--- src/rtl/servo_pwm_driver_pkg.sv ---
// Shared constants and state encoding for the servo pulse driver.
package servo_pkg;

  // Width of the arm position word delivered by the position counter
  localparam int POS_W = 11;

  // Default timing, in clkout cycles (1 MHz clkout gives a 20 ms frame)
  localparam int DEF_PERIOD    = 20000;
  localparam int DEF_MIN_PULSE = 1000;
  localparam int DEF_RANGE     = 1000;
  localparam int DEF_STEP      = 16;
  localparam int DEF_INIT      = 500;

  typedef enum logic [1:0] {
    ST_OFF  = 2'd0,
    ST_HIGH = 2'd1,
    ST_LOW  = 2'd2
  } state_e;

endpackage

--- src/rtl/servo_pwm_driver_if.sv ---
// Position-in / pulse-out bundle between the position counter and the servo driver.
interface servo_pwm_driver_if;
  import servo_pkg::*;

  logic             en;
  logic [POS_W-1:0] pos;
  logic             servo_pwm;
  logic             frame_tick;
  logic [POS_W-1:0] cur_off;
  logic             at_target;

  // Position source side
  modport master (
    output en, pos,
    input  servo_pwm, frame_tick, cur_off, at_target
  );

  // Driver side
  modport slave (
    input  en, pos,
    output servo_pwm, frame_tick, cur_off, at_target
  );
endinterface

--- src/rtl/servo_pwm_driver_slew.sv ---
// Clamps the requested position to RANGE and moves the current offset
// at most STEP toward it. Purely combinational; the caller registers it.
module servo_slew
  import servo_pkg::*;
#(
  parameter int RANGE = DEF_RANGE,
  parameter int STEP  = DEF_STEP
) (
  input  logic [POS_W-1:0] pos_i,
  input  logic [POS_W-1:0] cur_off_i,
  output logic [POS_W-1:0] target_o,
  output logic [POS_W-1:0] next_off_o
);
  // One extra bit so cur+STEP never wraps before the compare
  localparam int W = POS_W + 1;

  logic [W-1:0] tgt_w, cur_w, diff_w, next_w;

  // Clamp, then step toward the clamped target
  always_comb begin
    target_o = (pos_i > POS_W'(RANGE)) ? POS_W'(RANGE) : pos_i;
    tgt_w    = {1'b0, target_o};
    cur_w    = {1'b0, cur_off_i};
    diff_w   = '0;
    next_w   = cur_w;
    if (tgt_w >= cur_w) begin
      diff_w = tgt_w - cur_w;
      next_w = (diff_w <= W'(STEP)) ? tgt_w : cur_w + W'(STEP);
    end else begin
      diff_w = cur_w - tgt_w;
      next_w = (diff_w <= W'(STEP)) ? tgt_w : cur_w - W'(STEP);
    end
    next_off_o = POS_W'(next_w);
  end
endmodule

--- src/rtl/servo_pwm_driver.sv ---
// Servo pulse-train generator: one pulse of MIN_PULSE+cur_off cycles per
// PERIOD-cycle frame, with the offset slew-limited once per frame.
module servo_pwm_driver
  import servo_pkg::*;
#(
  parameter int PERIOD    = DEF_PERIOD,
  parameter int MIN_PULSE = DEF_MIN_PULSE,
  parameter int RANGE     = DEF_RANGE,
  parameter int STEP      = DEF_STEP,
  parameter int INIT      = DEF_INIT
) (
  input  logic               clkout,
  input  logic               rst,
  servo_pwm_driver_if.slave  bus
);
  localparam int FCNT_W = $clog2(PERIOD);
  localparam logic [FCNT_W-1:0] FCNT_LAST = FCNT_W'(PERIOD - 1);

  state_e            state_q;
  logic [FCNT_W-1:0] fcnt_q;
  logic [POS_W-1:0]  cur_off_q, target_q;
  logic              servo_pwm_q, frame_tick_q, at_target_q;

  logic [POS_W-1:0]  target_d, cur_off_d;
  logic [FCNT_W-1:0] hi_last;
  logic              frame_start;

  servo_slew #(.RANGE(RANGE), .STEP(STEP)) u_slew (
    .pos_i      (bus.pos),
    .cur_off_i  (cur_off_q),
    .target_o   (target_d),
    .next_off_o (cur_off_d)
  );

  // Last high cycle of the pulse; cur_off <= RANGE keeps this inside the frame
  assign hi_last = FCNT_W'(MIN_PULSE) + FCNT_W'(cur_off_q) - FCNT_W'(1);

  // A new frame begins from idle, or back-to-back at the end of a frame
  assign frame_start = bus.en &&
                       ((state_q == ST_OFF) || (state_q == ST_LOW && fcnt_q == FCNT_LAST));

  // Frame counter, pulse FSM and per-frame sampling of position/slew
  always_ff @(posedge clkout) begin
    if (rst) begin
      state_q      <= ST_OFF;
      fcnt_q       <= '0;
      cur_off_q    <= POS_W'(INIT);
      target_q     <= POS_W'(INIT);
      servo_pwm_q  <= 1'b0;
      frame_tick_q <= 1'b0;
      at_target_q  <= 1'b1;
    end else begin
      frame_tick_q <= 1'b0;
      if (frame_start) begin
        state_q      <= ST_HIGH;
        fcnt_q       <= '0;
        target_q     <= target_d;
        cur_off_q    <= cur_off_d;
        at_target_q  <= (cur_off_d == target_d);
        servo_pwm_q  <= 1'b1;
        frame_tick_q <= 1'b1;
      end else begin
        case (state_q)
          ST_OFF: fcnt_q <= '0;
          ST_HIGH: begin
            fcnt_q <= fcnt_q + 1'b1;
            if (fcnt_q == hi_last) begin
              state_q     <= ST_LOW;
              servo_pwm_q <= 1'b0;
            end
          end
          ST_LOW: begin
            // Frame end with en low: drop to idle instead of restarting
            if (fcnt_q == FCNT_LAST) begin
              state_q <= ST_OFF;
              fcnt_q  <= '0;
            end else begin
              fcnt_q <= fcnt_q + 1'b1;
            end
          end
          default: begin
            state_q     <= ST_OFF;
            fcnt_q      <= '0;
            servo_pwm_q <= 1'b0;
          end
        endcase
      end
    end
  end

  assign bus.servo_pwm  = servo_pwm_q;
  assign bus.frame_tick = frame_tick_q;
  assign bus.cur_off    = cur_off_q;
  assign bus.at_target  = at_target_q;
endmodule

--- src/flat_wrapper.sv ---
// flat-port wrapper written by rule: the top's interface ports become plain ports
module servo_pwm_driver_flat import servo_pkg::*;
#(
  parameter int PERIOD    = DEF_PERIOD,
  parameter int MIN_PULSE = DEF_MIN_PULSE,
  parameter int RANGE     = DEF_RANGE,
  parameter int STEP      = DEF_STEP,
  parameter int INIT      = DEF_INIT
)
  (clkout, rst, bus_en, bus_pos, bus_servo_pwm, bus_frame_tick, bus_cur_off, bus_at_target);
  servo_pwm_driver_if bus_i ();
  input  logic clkout;
  input  logic rst;
  input wire logic [$bits(bus_i.en)-1:0] bus_en;
  input wire logic [$bits(bus_i.pos)-1:0] bus_pos;
  output wire logic [$bits(bus_i.servo_pwm)-1:0] bus_servo_pwm;
  output wire logic [$bits(bus_i.frame_tick)-1:0] bus_frame_tick;
  output wire logic [$bits(bus_i.cur_off)-1:0] bus_cur_off;
  output wire logic [$bits(bus_i.at_target)-1:0] bus_at_target;
  assign bus_i.en = bus_en;
  assign bus_i.pos = bus_pos;
  assign bus_servo_pwm = bus_i.servo_pwm;
  assign bus_frame_tick = bus_i.frame_tick;
  assign bus_cur_off = bus_i.cur_off;
  assign bus_at_target = bus_i.at_target;
  servo_pwm_driver #(.PERIOD(PERIOD), .MIN_PULSE(MIN_PULSE), .RANGE(RANGE), .STEP(STEP), .INIT(INIT)) u_core (.clkout(clkout), .rst(rst), .bus(bus_i));
endmodule
--- config.mk ---
export PLATFORM = asap7
export DESIGN_NAME = servo_pwm_driver_flat
export DESIGN_NICKNAME = d
export VERILOG_FILES = /design/src/rtl/servo_pwm_driver_pkg.sv /design/src/rtl/servo_pwm_driver_if.sv /design/src/rtl/servo_pwm_driver_slew.sv /design/src/rtl/servo_pwm_driver.sv /design/src/flat_wrapper.sv
export SDC_FILE = /design/constraint.sdc
export NUM_CORES = 1
export LEC_CHECK = 0
export BUFFER_PORTS_ARGS = -buffer_cell BUFx2_ASAP7_75t_R
export CORE_MARGIN = 2.5
export CORE_UTILIZATION = 56
export CORNER = WC
export CTS_CLUSTER_DIAMETER = 15
export DETAILED_ROUTE_END_ITERATION = 8
export GPL_ROUTABILITY_DRIVEN = 0
export PLACE_DENSITY_LB_ADDON = 0.15
export SLEW_MARGIN = 20
export SYNTH_ARGS = -nofsm -noshare
export SYNTH_HDL_FRONTEND = slang
export SYNTH_SLANG_ARGS = --single-unit
--- constraint.sdc ---
# times in ps, capacitances in fF
create_clock -name clkout -period 1080 [get_ports clkout]
set_input_delay 216 -clock clkout [delete_from_list [all_inputs] [get_ports clkout]]
set_output_delay 216 -clock clkout [all_outputs]
set_load 5 [all_outputs]
# Word level (Yosys, flattened, before mapping)

Cells that the tools add are included.

Memory bits (writable): 0
Flip-flop bits (word level): 31
Memory bits (read-only): 0
Input bits: 14
Bits in latches: 0
Memories: 0
Word-level logic and storage cells: 53
Output and inout bits: 14

Multiplexer cells: 14
Bitwise operators: 1
Equality and inequality tests: 11
$lt $le $gt $ge: 4
Shift operators: 0
Multiply operators: 0
Divide/modulo/power cells: 0
Reduce and logical (&&, ||, !) cells: 9
$add $sub $neg: 7

Operators with widths:

| operator                                                                           | number |
|---|---|
| 11-bit 2-to-1 mux                                                                  | 4 |
| 15-bit one-hot mux with 2 select lines                                             | 1 |
| 12-bit by 5-bit less-or-equal comparator with 1-bit output (second input constant) | 2 |
| 11-bit by 11-bit subtractor with 12-bit output                                     | 2 |
| 15-bit by 1-bit adder with 15-bit output (second input constant)                   | 1 |
| 15-bit equality test                                                               | 1 |
| 15-bit equality test (second input constant)                                       | 1 |
| 15-bit 2-to-1 mux                                                                  | 1 |
| 15-bit by 1-bit subtractor with 15-bit output (second input constant)              | 1 |
| 10-bit by 11-bit adder with 12-bit output (first input constant)                   | 1 |
| 11-bit by 5-bit adder with 11-bit output (second input constant)                   | 1 |
| 11-bit equality test                                                               | 1 |
| 11-bit greater-or-equal comparator                                                 | 1 |
| 11-bit by 10-bit > comparator with 1-bit output (second input constant)            | 1 |
| 11-bit by 5-bit subtractor with 11-bit output (second input constant)              | 1 |
| 2-bit by 1-bit inequality test with 1-bit output (second input constant)           | 3 |
| 2-bit one-hot mux with 3 select lines                                              | 1 |
| 3-bit AND reduction                                                                | 2 |
| 1-bit 2-to-1 mux                                                                   | 4 |
| 2-bit 2-to-1 mux                                                                   | 2 |
| 2-bit OR reduction                                                                 | 2 |
| 3-bit by 1-bit inequality test with 1-bit output (second input constant)           | 1 |
| 3-bit by 2-bit inequality test with 1-bit output (second input constant)           | 1 |
| 2-bit by 1-bit equality test with 1-bit output (second input constant)             | 1 |
| 8 further kinds                                                                    | 9 |

# Logic depth before layout (Yosys ltp)

Gate-level depths: netlist (run 1).

Depth in word-level cells: 7
Gate-level depth with buffers: 15
Mapped depth without buffers: 11

# Modules after synthesis

Synthesis (run 1) repeated with hierarchy kept, for this count alone.

Cells, all modules: 449
Area total of the unflattened synthesis: 52.663 sq um

By module, submodules not included:

| module           | cells an instance | sequential area each (sq um) | area each (sq um) | times used |
|---|---|---|---|---|
| servo_pwm_driver | 208               | 9.040                        | 26.798            | 1 |
| servo_slew       | 241               | 0.000                        | 25.865            | 1 |

# Least setup slack after synthesis (run 1)

Ideal clock, no wire load.

Path kind: input-to-reg
From: input bus_pos[5]
To: register u_core.cur_off_q[3] (netlist: u_core.bus.cur_off[3])
Arrival: 830.1 ps
Setup time: 7.9 ps
Buffers on the path: 4
Cell stages on the path: 15
Data required time: 1072.1 ps
Setup slack: 242.0 ps
Cells stage by stage: BUFx6f -> AND5x2 -> BUFx12f -> AOI21x1 -> OA211x2 -> AOI21x1 -> MAJx2 -> XNOR2x2 -> AOI221x1 -> AO21x1 -> BUFx3 -> AND3x4 -> NAND2x1 -> OA211x2 -> BUFx6f

Cells in the longest elaborated chain, start to end: 6
Elaborated cells between the ends (all ways): 10
Those cells by class: add/sub (2); order compare (4); mux (4)

Ends and longest elaborated chain:

| what                                                                                 | line                                                     | source |
|---|---|---|
| from (decl)                                                                          | flat_wrapper.sv:15                                       | `input wire logic [$bits(bus_i.pos)-1:0] bus_pos;` |
| 11-bit by 10-bit > comparator with 1-bit output                                      | servo_pwm_driver_slew.sv:21                              | `target_o = (pos_i > POS_W'(RANGE)) ? POS_W'(RANGE) : pos_i;` |
| 11-bit 2-to-1 mux (*)                                                                | servo_pwm_driver_slew.sv:21                              |  |
| 11-bit by 11-bit subtractor with 12-bit output, on equally long branches             | servo_pwm_driver_slew.sv:30, servo_pwm_driver_slew.sv:27 |  |
| 12-bit by 5-bit less-or-equal comparator with 1-bit output, on equally long branches | servo_pwm_driver_slew.sv:31, servo_pwm_driver_slew.sv:28 |  |
| 11-bit 2-to-1 mux, on equally long branches                                          | servo_pwm_driver_slew.sv:31, servo_pwm_driver_slew.sv:28 |  |
| 11-bit 2-to-1 mux (*)                                                                | servo_pwm_driver_slew.sv:26                              | `if (tgt_w >= cur_w) begin` |
| to (signal assigned)                                                                 | servo_pwm_driver.sv:47                                   | `cur_off_q <= POS_W'(INIT);` |
| to (signal assigned)                                                                 | servo_pwm_driver.sv:58                                   | `cur_off_q <= cur_off_d;` |
| to (decl)                                                                            | servo_pwm_driver.sv:21                                   | `logic [POS_W-1:0] cur_off_q, target_q;` |

Every way passes the cells marked *; elsewhere a longest branch is shown, timed or not.
A chain may end at the register's enable or synchronous reset.

# Final worst setup path (run 1)

From: input bus_pos[10]
To: register u_core.cur_off_q[5] (netlist: u_core.bus.cur_off[5])

Same word-level chain as after synthesis.

==> results of run 1 <==
per-layer routing:
layer,GRT usage [%],wire [microns]
M2,14.4,434
M3,11.7,501
M4,1.86,112
M5,1.17,25
M6,0,2
M7,0,0
logic make-up after synthesis:
logic type,after synthesis
adders and majority gates,9
AOI/OAI and AO/OA,106
and+or+nand+nor,182
buffers and inverters,55
xor gates and xnor gates,46
DFF,31
cell usage after synthesis (all sizes together), types with 5 or more instances:
cell type,n
AO21,28
OAI21,11
OR2,16
AOI211,6
AND5,5
DFFHQN,31
OA21,12
NAND2,34
BUF,25
XNOR2,34
MAJ,9
OR4,7
AOI21,13
AND4,8
AND2,23
XOR2,12
AND3,30
INV,30
OR3,33
AO211,5
OA211,10
NOR2,17
worst register-to-register path: stages, from the launching register on:
cell	delay (ps)
DFFHQNx1	158
INVx1	78
OA31x2	85
OA21x2	46
OA31x2	51
XNOR2x2	47
AND4x1	45
AND4x2	69
AO21x2	59
AND2x2	45
AO221x1	41
AO211x2	39
worst paths after layout:
path | endpoint | slack [ps] | cells after the start
setup reg to reg | u_core.bus.cur_off[5] | 296 | 11
hold / removal | u_core.bus.servo_pwm | 94 | 2
setup / recovery | u_core.bus.cur_off[5] | 215 | 12
hold reg to reg | u_core.bus.servo_pwm | 94 | 2
report_power, final:
group | total (mW) | switching, mW | internal (mW)
registers | 0.0331 | 0.00419 | 0.0289
logic | 0.0710 | 0.0338 | 0.0367
clock network | 0.0317 | 0.0104 | 0.0212
per-stage QoR:
stage	hold WS, ps	worst slack, ps
after detailed placement	95.3	136
after CTS	94.7	220
after global routing	97.9	203
after floorplan	91.2	242
after global placement	93.2	149
final	93.8	215
sequential cells by signal, summed over array words and instances (netlist names):
signal                 count
u_core.bus.at_target       1
u_core.bus.servo_pwm       1
u_core.bus.cur_off        11
u_core.fcnt_q             15
u_core.state_q             2
u_core.bus.frame_tick      1
area by class of cell:
cell class | instances | area (sq um)
Multi-Input combinational cell | 343 | 39.4
Fill cell | 527 | 35.6
Sequential cell | 31 | 9.04
Tap cell | 70 | 2.04
Timing Repair Buffer | 27 | 1.97
Clock buffer | 8 | 1.44
Inverter | 30 | 1.31
==> results.ini, run 1 <==
[power_and_ir_drop]
leakagePower_nw = 635
total_power_mw = 0.136
ir_drop_mv = 0.831
power_density_nw_per_um2 = 2460

[job]
cap_violations = 0

[sta]
worst_slew_pin_slew_ps = 188
fin_skew_ps = 7.94
maxSlewHeadroom_pct = 41.2
finalCriticalPeriod_ps = 865
hold_violations = 0
rsz0062_at_grt = false
setup_viol = 0
fmax_ghz = 1.16
timing.final.max_slew_violations = 0
min_period_over_period_pct = 80.1
fin_tns_setup_ps = 0

[clocking]
root_buffer = BUFx2
cts_buffers = 5
cts_hold_buf = 0
cts_tree = done
insertion_delay_ps = 80
ctsResizeCount = 0
cts.sinks = 31
h-tree-depth = 2
clock_path_buffers = 2
cts_setup_buffers = 0
clk_pin_slew_ps = 53

[setup_path]
worst_path_largest_cell_delay_ps = 89
path_class = primary input to flop
cp_top_family = compound AO/OA/AOI/OAI gates
r2r-start = u_core.bus.cur_off[4]
arrival_ps = 922
path_cells = BUFx2, NOR2x1, XNOR2x2, NAND2x1, OR5x1, OA211x2, XNOR2x2, AOI211x1, AO21x2, AND2x2, AO221x1, AO211x2
cp_slowest_cell = BUFx2
endpoint_kind = flop
worstSetupStartpoint = bus_pos[10]
cp.required_ps = 1137
startpoint_type = primary input
path_buf_inv = 1
cpMostUsedCell = XNOR2x2
path_max_fanout = 28

[route]
ant_nets = 0
drc = 0
dr.pass1.iters = 4
via_count = 3909
totalWireLength_microns = 1080
viasPerCell = 7.68
initialDrtViolationCount = 69
wl_per_cell_microns = 2.12

[yosys]
synthSimpleGateAreaFrac_pct = 33.3
yosys_register_bits = 31
synth_area_sq_um = 52.3
yosysWarnings = 1
postSynth.asyncResetShare_pct = 0
yosysSeqAreaShare_pct = 17.3
synthXorXnorAreaFrac_pct = 14.1
synth_ff_type = DFFHQNx1
synth_cell_types = 46
synth_fa_ha_area_share_pct = 2.26
synth_top_cell_by_area = DFFHQNx1
synth_area_leaders = DFFHQNx1, XNOR2x2, NAND2x1, OR3x1, AND3x1
syn_nets = 443
synth_top_area_share_pct = 17.3
synth_cells = 429
synth_comb_area_leader = simple AND/OR/NAND/NOR gates
synth-compound-area-share_pct = 25.7
postSynthAreaPerCell_sq_um = 0.122

[placement]
placed_area_sq_um = 53.8
dp_cells = 501
hpwl_microns = 857
io_buffers = 27

[global_routing]
grt_overflow = 0
grt_max_degree = 29
gr-usage-all-layers_pct = 6.03
grt_pass1_wl_microns = 1720
grt_pass1_vias = 3536

[cells_and_area]
final_nets = 452
final_area_sq_um = 55.2
antenna_cells = 0
fin_cells = 509
fin_util_pct = 60.8
drive_gt1_share_pct = 39.2
most-common-layout-cells = NAND2x1, XNOR2x2, OR3x1
synthToLayoutAreaGrowth_pct = 5.52

[floorplan]
die_area_sq_um = 215
io_pins = 28
die_width_microns = 14.7
die_h_microns = 14.7
initial_utilization_pct = 57.6
core_area_sq_um = 90.8
rows = 35

[min_path]
hp-start = u_core.bus.servo_pwm
hold_class = flop to flop

[status]
status = completed

(Power assumes the default switching activity.)
==> run 2, diff against run 1 <==
==> constraint.sdc (replaced) <==
# times in ps, capacitances in fF
create_clock -name clkout -period 740 [get_ports clkout]
set_input_delay 148 -clock clkout [delete_from_list [all_inputs] [get_ports clkout]]
set_output_delay 148 -clock clkout [all_outputs]
set_load 5 [all_outputs]
==> run 2 against run 1 <==
Power rose by 48%. Sequential power rose by 36%. Routed wire length rose by 5.7%. Die area did not move. Highest routed layer is now M5. Critical path type unchanged. Via count rose by 6.1%. Final cell count rose by 15%. Critical endpoint is now u_core.bus.at_target. Clock-buffer cell count did not move. Sequential share of layout area fell by 1.5 points. Non-clock buffer count rose by 78. Hold slack improved by 0.33 ps. Setup slack got worse by 200 ps. Register-to-register slack got worse by 240 ps.
==> results.ini, run 2 (synthesis gave the netlist of run 1 again) <==
[status]
status = completed

[global_routing]
grt_pass1_wl_microns = 1850  ; +7.5%
gr-usage-all-layers_pct = 6.43  ; +0.40 points
grt_pass1_vias = 3863  ; +9.2%
grt_overflow = 0  ; unchanged
grt_max_degree = 16  ; -45%

[clocking]
ctsResizeCount = 0  ; unchanged
cts_tree = done
cts.sinks = 31  ; unchanged
clk_pin_slew_ps = 49  ; -4 ps
h-tree-depth = 2  ; unchanged
insertion_delay_ps = 77  ; -3 ps
clock_path_buffers = 2  ; unchanged
root_buffer = BUFx2
cts_buffers = 5  ; unchanged

[sta]
setup_viol = 0  ; unchanged
timing.final.max_slew_violations = 0  ; unchanged
hold_violations = 0  ; unchanged
maxSlewHeadroom_pct = 41.2  ; about the same
layout_setup_ws_ps = 12.7  ; -202 ps
fmax_ghz = 1.38
fin_skew_ps = 7.20  ; -0.738 ps
rsz0062_at_grt = false
min_period_over_period_pct = 98.3
finalCriticalPeriod_ps = 727
worst_slew_pin_slew_ps = 188  ; -0.0242 ps

[min_path]
hold_class = flop to flop

[route]
totalWireLength_microns = 1140  ; +5.7%
viasPerCell = 7.07  ; -8.0%
via_count = 4149  ; +6.1%
drc = 0  ; unchanged
ant_nets = 0  ; unchanged
dr.pass1.iters = 4  ; unchanged
wl_per_cell_microns = 1.94  ; -8.4%
initialDrtViolationCount = 82  ; +19%

[floorplan]
io_pins = 28  ; unchanged
rows = 35  ; unchanged
die_h_microns = 14.7  ; unchanged
initial_utilization_pct = 57.6  ; unchanged
core_area_sq_um = 90.8  ; unchanged
die_area_sq_um = 215  ; unchanged
die_width_microns = 14.7  ; unchanged

[cells_and_area]
final_nets = 530  ; +17%
largest_register = u_core.fcnt_q
fill_cells = 519  ; -1.5%
drive_gt1_share_pct = 48.5  ; +9.4 points
reg_top3 = u_core.fcnt_q x15, u_core.bus.cur_off x11, u_core.state_q x2
final_common_cell = BUFx2
antenna_cells = 0  ; unchanged
synthToLayoutAreaGrowth_pct = 16.5
fin_cells = 587  ; +15%
largest_reg_flops = 15  ; unchanged
most-common-layout-cells = BUFx2, NAND2x1, XNOR2x2

[setup_path]
worstSetupEndpoint = u_core.bus.at_target
path_buf_inv = 3  ; +2
cp_slowest_cell = AND5x2
cp.required_ps = 796  ; -341 ps
cp_num_cells = 14  ; +2
path_cells = BUFx2, AND5x2, BUFx2, AO211x2, AO22x1, AOI211x1, AO22x2, XOR2x2, AOI211x1, BUFx2, NAND3x1, AND4x1, XNOR2x2, AO31x2
cp_top_family = compound AO/OA/AOI/OAI gates
path_max_fanout = 13  ; -54%
path_class = primary input to flop
cpMostUsedCell = BUFx2
r2r-start = u_core.bus.cur_off[1]
r2r-end = u_core.bus.cur_off[5]
rrSetupSlack_ps = 56  ; -240 ps
r2r_cells = 11  ; unchanged
worstSetupStartpoint = bus_pos[5]
worst_path_largest_cell_delay_ps = 96  ; +6 ps
startpoint_type = primary input
arrival_ps = 783  ; -139 ps
endpoint_kind = flop

[power_and_ir_drop]
power_density_nw_per_um2 = 3300  ; +34%
ir_drop_mv = 1.20  ; +45%
total_power_mw = 0.201  ; +48%
leakagePower_nw = 735  ; +16%

[placement]
io_buffers = 27  ; unchanged
hpwl_microns = 948  ; +11%
dp_cells = 578  ; +15%
pre_cts_slack_ps = -65.4  ; -201 ps

[job]
cap_violations = 0  ; unchanged

-- run 2: cell types whose count changed in the layout (fill, tap and decap cells not counted), sizes merged --
cell | before | now
BUF | 35 | 113
-- run 2: through the flow --
stage | setup TNS [ps] | util [%] | instance area [sq um] | hold WS, ps
2_1_floorplan | -64.2 | - | 52.5 | 91.2
3_3_place_gp | -543 | 65.8 | 59.8 | 93.3
3_5_place_dp | -613 | 65.8 | 59.8 | 96.2
4_1_cts | 0 | 67.0 | 60.9 | 95.9
5_1_grt | 0 | 67.1 | 60.9 | 101
6_report | 0 | 67.1 | 60.9 | 94.1
-- run 2: area by class of cell --
class | instances | area [sq um] | share of cell area, %
clock buffer | 8 | 1.08 | 1.77
timing repair buffer | 105 | 8.00 | 13.1
tap | 70 | 2.04 | 3.35
sequential | 31 | 9.04 | 14.8
inverter | 30 | 1.31 | 2.15
multi-input combinational | 343 | 39.5 | 64.8
-- run 2: how the worst min path moves through the flow --
stage          cells past startpoint                 start                    to  slack, ps
6_report                           2  u_core.bus.servo_pwm  u_core.bus.servo_pwm         94
5_1_grt                            2  u_core.bus.servo_pwm  u_core.bus.servo_pwm        101
2_1_floorplan                      2  u_core.bus.servo_pwm  u_core.bus.servo_pwm         91
4_1_cts                            2  u_core.bus.servo_pwm  u_core.bus.servo_pwm         96
3_3_place_gp                       2  u_core.bus.servo_pwm  u_core.bus.servo_pwm         93
3_5_place_dp                       2  u_core.bus.servo_pwm  u_core.bus.servo_pwm         96
-- run 2: worst min-delay path: stages (launching register included) --
cell	delay [ps]
DFFHQNx1	83
OR4x1	28
OAI21x1	11
-- run 2: power breakdown --
part           internal [mW]  switching [mW]
clock                 0.0214          0.0140
combinational         0.0635          0.0564
sequential            0.0422         0.00265
total                  0.127          0.0731
-- run 2: what timing repair did --
action                                  4_1_cts  5_1_grt
setup buffers                                 0        1
endpoints found under the setup margin        0        2
hold buffers                                  0        0
-- run 2: layer usage --
layer	wire, microns	up-vias	GRT usage [%]
M1	-	1693	-
M5	19	0	0.922
M4	119	23	2.01
M3	552	205	12.8
M7	0	-	0
M6	0	0	0
M2	447	2228	15.2
==> run 3, diff against run 2 <==
--- a/config.mk
+++ b/config.mk
@@ -16,4 +16,6 @@
 export SLEW_MARGIN = 20
 export SYNTH_ARGS = -nofsm -noshare
 export SYNTH_HDL_FRONTEND = slang
+export SYNTH_HIERARCHICAL = 1
+export SYNTH_MINIMUM_KEEP_SIZE = 0
 export SYNTH_SLANG_ARGS = --single-unit
==> run 3 against run 2 <==
Synthesized cell count rose by 4.7%. Area after synthesis rose by 0.64%. Sequential share of layout area fell by 1.4 points. Maximum frequency fell by 15%. The run now ends with negative setup slack unresolved. Final cell count rose by 14%.
==> results.ini, run 3 <==
[floorplan]
rows = 35  ; unchanged
io_pins = 28  ; unchanged
core_area_sq_um = 90.8  ; unchanged
initial_utilization_pct = 58.0  ; +0.37 points
die_area_sq_um = 216  ; +0.42%
die_width_microns = 14.7  ; +0.21%
die_h_microns = 14.7  ; +0.21%

[power_and_ir_drop]
p_clk_share_pct = 12.7  ; -5.0 points
leakagePower_nw = 886  ; +21%
power_density_nw_per_um2 = 3070  ; -6.9%
p_int_mw = 0.131  ; +3.1%
power_frac_comb_pct = 66.0  ; +6.0 points
switching_share_pct = 36.4  ; about the same
seqPwrFrac_pct = 21.4  ; -1.0 points
p_switching_mw = 0.0753  ; +3.1%
ir_drop_mv = 1.12  ; -7.1%

[cells_and_area]
multi_input_area_sq_um = 39.9  ; +1.0%
largest_register = u_core/fcnt_q
reg_top3 = u_core/fcnt_q x15, u_core/bus.cur_off x11, u_core/state_q x2
fill_cells = 502  ; -3.3%
regArea_sq_um = 9.04  ; unchanged
synthToLayoutAreaGrowth_pct = 28.2
final_common_cell = BUFx2
final_nets = 610  ; +15%
largest_reg_flops = 15  ; unchanged
most-common-layout-cells = BUFx2, NAND2x1, INVx1
fin_cells = 667  ; +14%
antenna_cells = 0  ; unchanged
drive_gt1_share_pct = 57.3  ; +8.7 points
final_area_sq_um = 67.5  ; +11%

[route]
drc = 0  ; unchanged
m2_length_microns = 467  ; +4.5%
via_count = 4633  ; +12%
totalWireLength_microns = 1200  ; +5.5%
ant_nets = 0  ; unchanged
initialDrtViolationCount = 111  ; +35%
wl_per_cell_microns = 1.80  ; -7.1%
route.m4.wl_microns = 116  ; -2.5%
m3_length_microns = 585  ; +6.0%
dr.pass1.iters = 4  ; unchanged
viasPerCell = 6.95  ; -1.7%

[min_path]
hold_class = flop to flop

[yosys]
synth_cell_types = 43  ; -6.5%
syn_nets = 463  ; +4.5%
synthSimpleGateAreaFrac_pct = 30.5  ; -2.8 points
yosysWarnings = 34  ; +33
synth_comb_area_leader = simple AND/OR/NAND/NOR gates
synth-compound-area-share_pct = 27.3  ; +1.6 points
synth_ff_type = DFFHQNx1
synth_fa_ha_area_share_pct = 1.74  ; -0.51 points
yosys_register_bits = 31  ; unchanged
synth_top_area_share_pct = 17.2  ; -0.11 points
synth_commonest_cells = INVx1, NAND2x1, XNOR2x2
postSynth.asyncResetShare_pct = 0  ; unchanged
synth_area_sq_um = 52.7  ; +0.64%
yosysMostFrequentCell = INVx1
synthXorXnorAreaFrac_pct = 15.6  ; +1.5 points
synth_top_cell_by_area = DFFHQNx1
synth_area_leaders = DFFHQNx1, XNOR2x2, NAND2x1, AO21x1, XOR2x2
yosysSeqAreaShare_pct = 17.2  ; -0.11 points
synth_cells = 449  ; +4.7%
postSynthAreaPerCell_sq_um = 0.117  ; -3.8%

[sta]
hold_violations = 0  ; unchanged
timing.final.max_slew_violations = 0  ; unchanged
maxSlewHeadroom_pct = 39.0  ; -2.2 points
rsz0062_at_grt = true
layout_setup_ws_ps = -116  ; -129 ps
finalCriticalPeriod_ps = 856  ; +129 ps
setup_viol = 10  ; +10
min_period_over_period_pct = 116  ; +17 points
worst_slew_pin_slew_ps = 195  ; +6.94 ps
fin_skew_ps = 7.59  ; +0.386 ps
fin_tns_setup_ps = -494  ; -494 ps
fmax_ghz = 1.17  ; -15%

[setup_path]
cp.required_ps = 796  ; about the same
path_max_fanout = 6  ; -7
cp_slowest_cell = OR3x2
arrival_ps = 913  ; +130 ps
endpoint_kind = flop
path_class = primary input to flop
path_cells = BUFx2, AND4x2, AOI211x1, MAJx2, BUFx2, AO21x2, OA31x2, XNOR2x1, AO221x1, OR3x2, OA211x2, AO21x1, XNOR2x2, AND4x1, AND4x1, AO21x1, AO21x1
cp_top_family = compound AO/OA/AOI/OAI gates
path_buf_inv = 2  ; -1
startpoint_type = primary input
worst_path_largest_cell_delay_ps = 69  ; -26 ps
cpMostUsedCell = AO21x1

[clocking]
cts.sinks = 31  ; unchanged
insertion_delay_ps = 78  ; about the same
cts_hold_buf = 0  ; unchanged
clock_path_buffers = 2  ; unchanged
clk_pin_slew_ps = 47  ; -3 ps
h-tree-depth = 2  ; unchanged
cts_buffers = 5  ; unchanged
root_buffer = BUFx2
cts_tree = done

[job]
cap_violations = 0  ; unchanged

[placement]
dp_cells = 640  ; +11%
io_buffers = 27  ; unchanged
placed_area_sq_um = 63.8  ; +6.8%
hpwl_microns = 982  ; +3.5%

[global_routing]
grt_pass1_wl_microns = 1940  ; +4.9%
grt_max_degree = 17  ; +1
grt_pass1_vias = 4285  ; +11%
gr-usage-all-layers_pct = 6.66  ; +0.23 points
grt_overflow = 0  ; unchanged

[status]
status = complete, but fails checks
violations = negative setup slack

-- run 3: worst paths after layout --
kind / startpoint / endpoint / slack [ps] / cells past startpoint
setup / recovery: bus_pos[5] / u_core/bus.at_target / -116 / 17
hold / removal: u_core/bus.servo_pwm / u_core/bus.servo_pwm / 99 / 2
setup reg to reg: u_core/bus.cur_off[3] / u_core/bus.at_target / -113 / 16
hold reg to reg: u_core/bus.servo_pwm / u_core/bus.servo_pwm / 99 / 2
-- run 3: cell type report --
class,instances,share of cell area (%)
Inverter,42,2.83
Sequential cell,31,13.4
Multi-Input combinational cell,348,59.0
Tie cell,1,0.0648
Clock inverter,1,0.108
Clock buffer,7,1.01
Tap cell,70,3.02
Timing Repair Buffer,167,20.6
-- run 3: cell families (layout without fill, tap and decap cells) --
logic type	Yosys count	after routing
AO/OA/AOI/OAI	119	119
XOR/XNOR	51	51
adder cells (fa/ha/maj)	7	7
buffers and inverters	69	217
flip-flops	31	31
other	1	1
AND/OR/NAND/NOR	171	171
-- run 3: tightest hold or removal path, cell delays in order, from the launching register on --
cell and delay, ps:
DFFHQNx1 82, OR3x1 30, OAI21x1 14
-- run 3: what timing repair did --
action | CTS | global route
resized for setup | 44 | 5
endpoints found under the setup margin | 11 | 11
pin swaps | 43 | 10
setup buffers | 13 | 7
-- run 3: per-layer routing --
metal  track usage [%]  part of all wire [%]  vias up
M6                   0                     0        0
M4                1.42                   9.7       27
M3                13.6                    49      250
M7                   0                     0        -
M2                15.6                    39     2504
M5                1.41                   2.7        0
M1                   -                     -     1852
-- run 3: power groups by stage --
stage / Clock (mW) / Sequential (mW) / Combinational [mW]
6_report: 0.0262 / 0.0443 / 0.137
4_1_cts: 0.0263 / 0.0443 / 0.135
5_1_grt: 0.0279 / 0.0445 / 0.142
2_1_floorplan: 0 / 0.0470 / 0.0981
3_3_place_gp: 0 / 0.0460 / 0.128
3_5_place_dp: 0 / 0.0460 / 0.130
-- run 3: through the flow --
stage	setup slack (ps)	power, mW	hold WS [ps]	util (%)
after CTS	-116	0.206	100	73.5
after detailed placement	-222	0.176	100	70.3
final	-116	0.207	99.2	74.3
after global routing	-139	0.215	104	74.3
after global placement	-217	0.174	96.4	70.3
after floorplan	-181	0.145	94.7	-
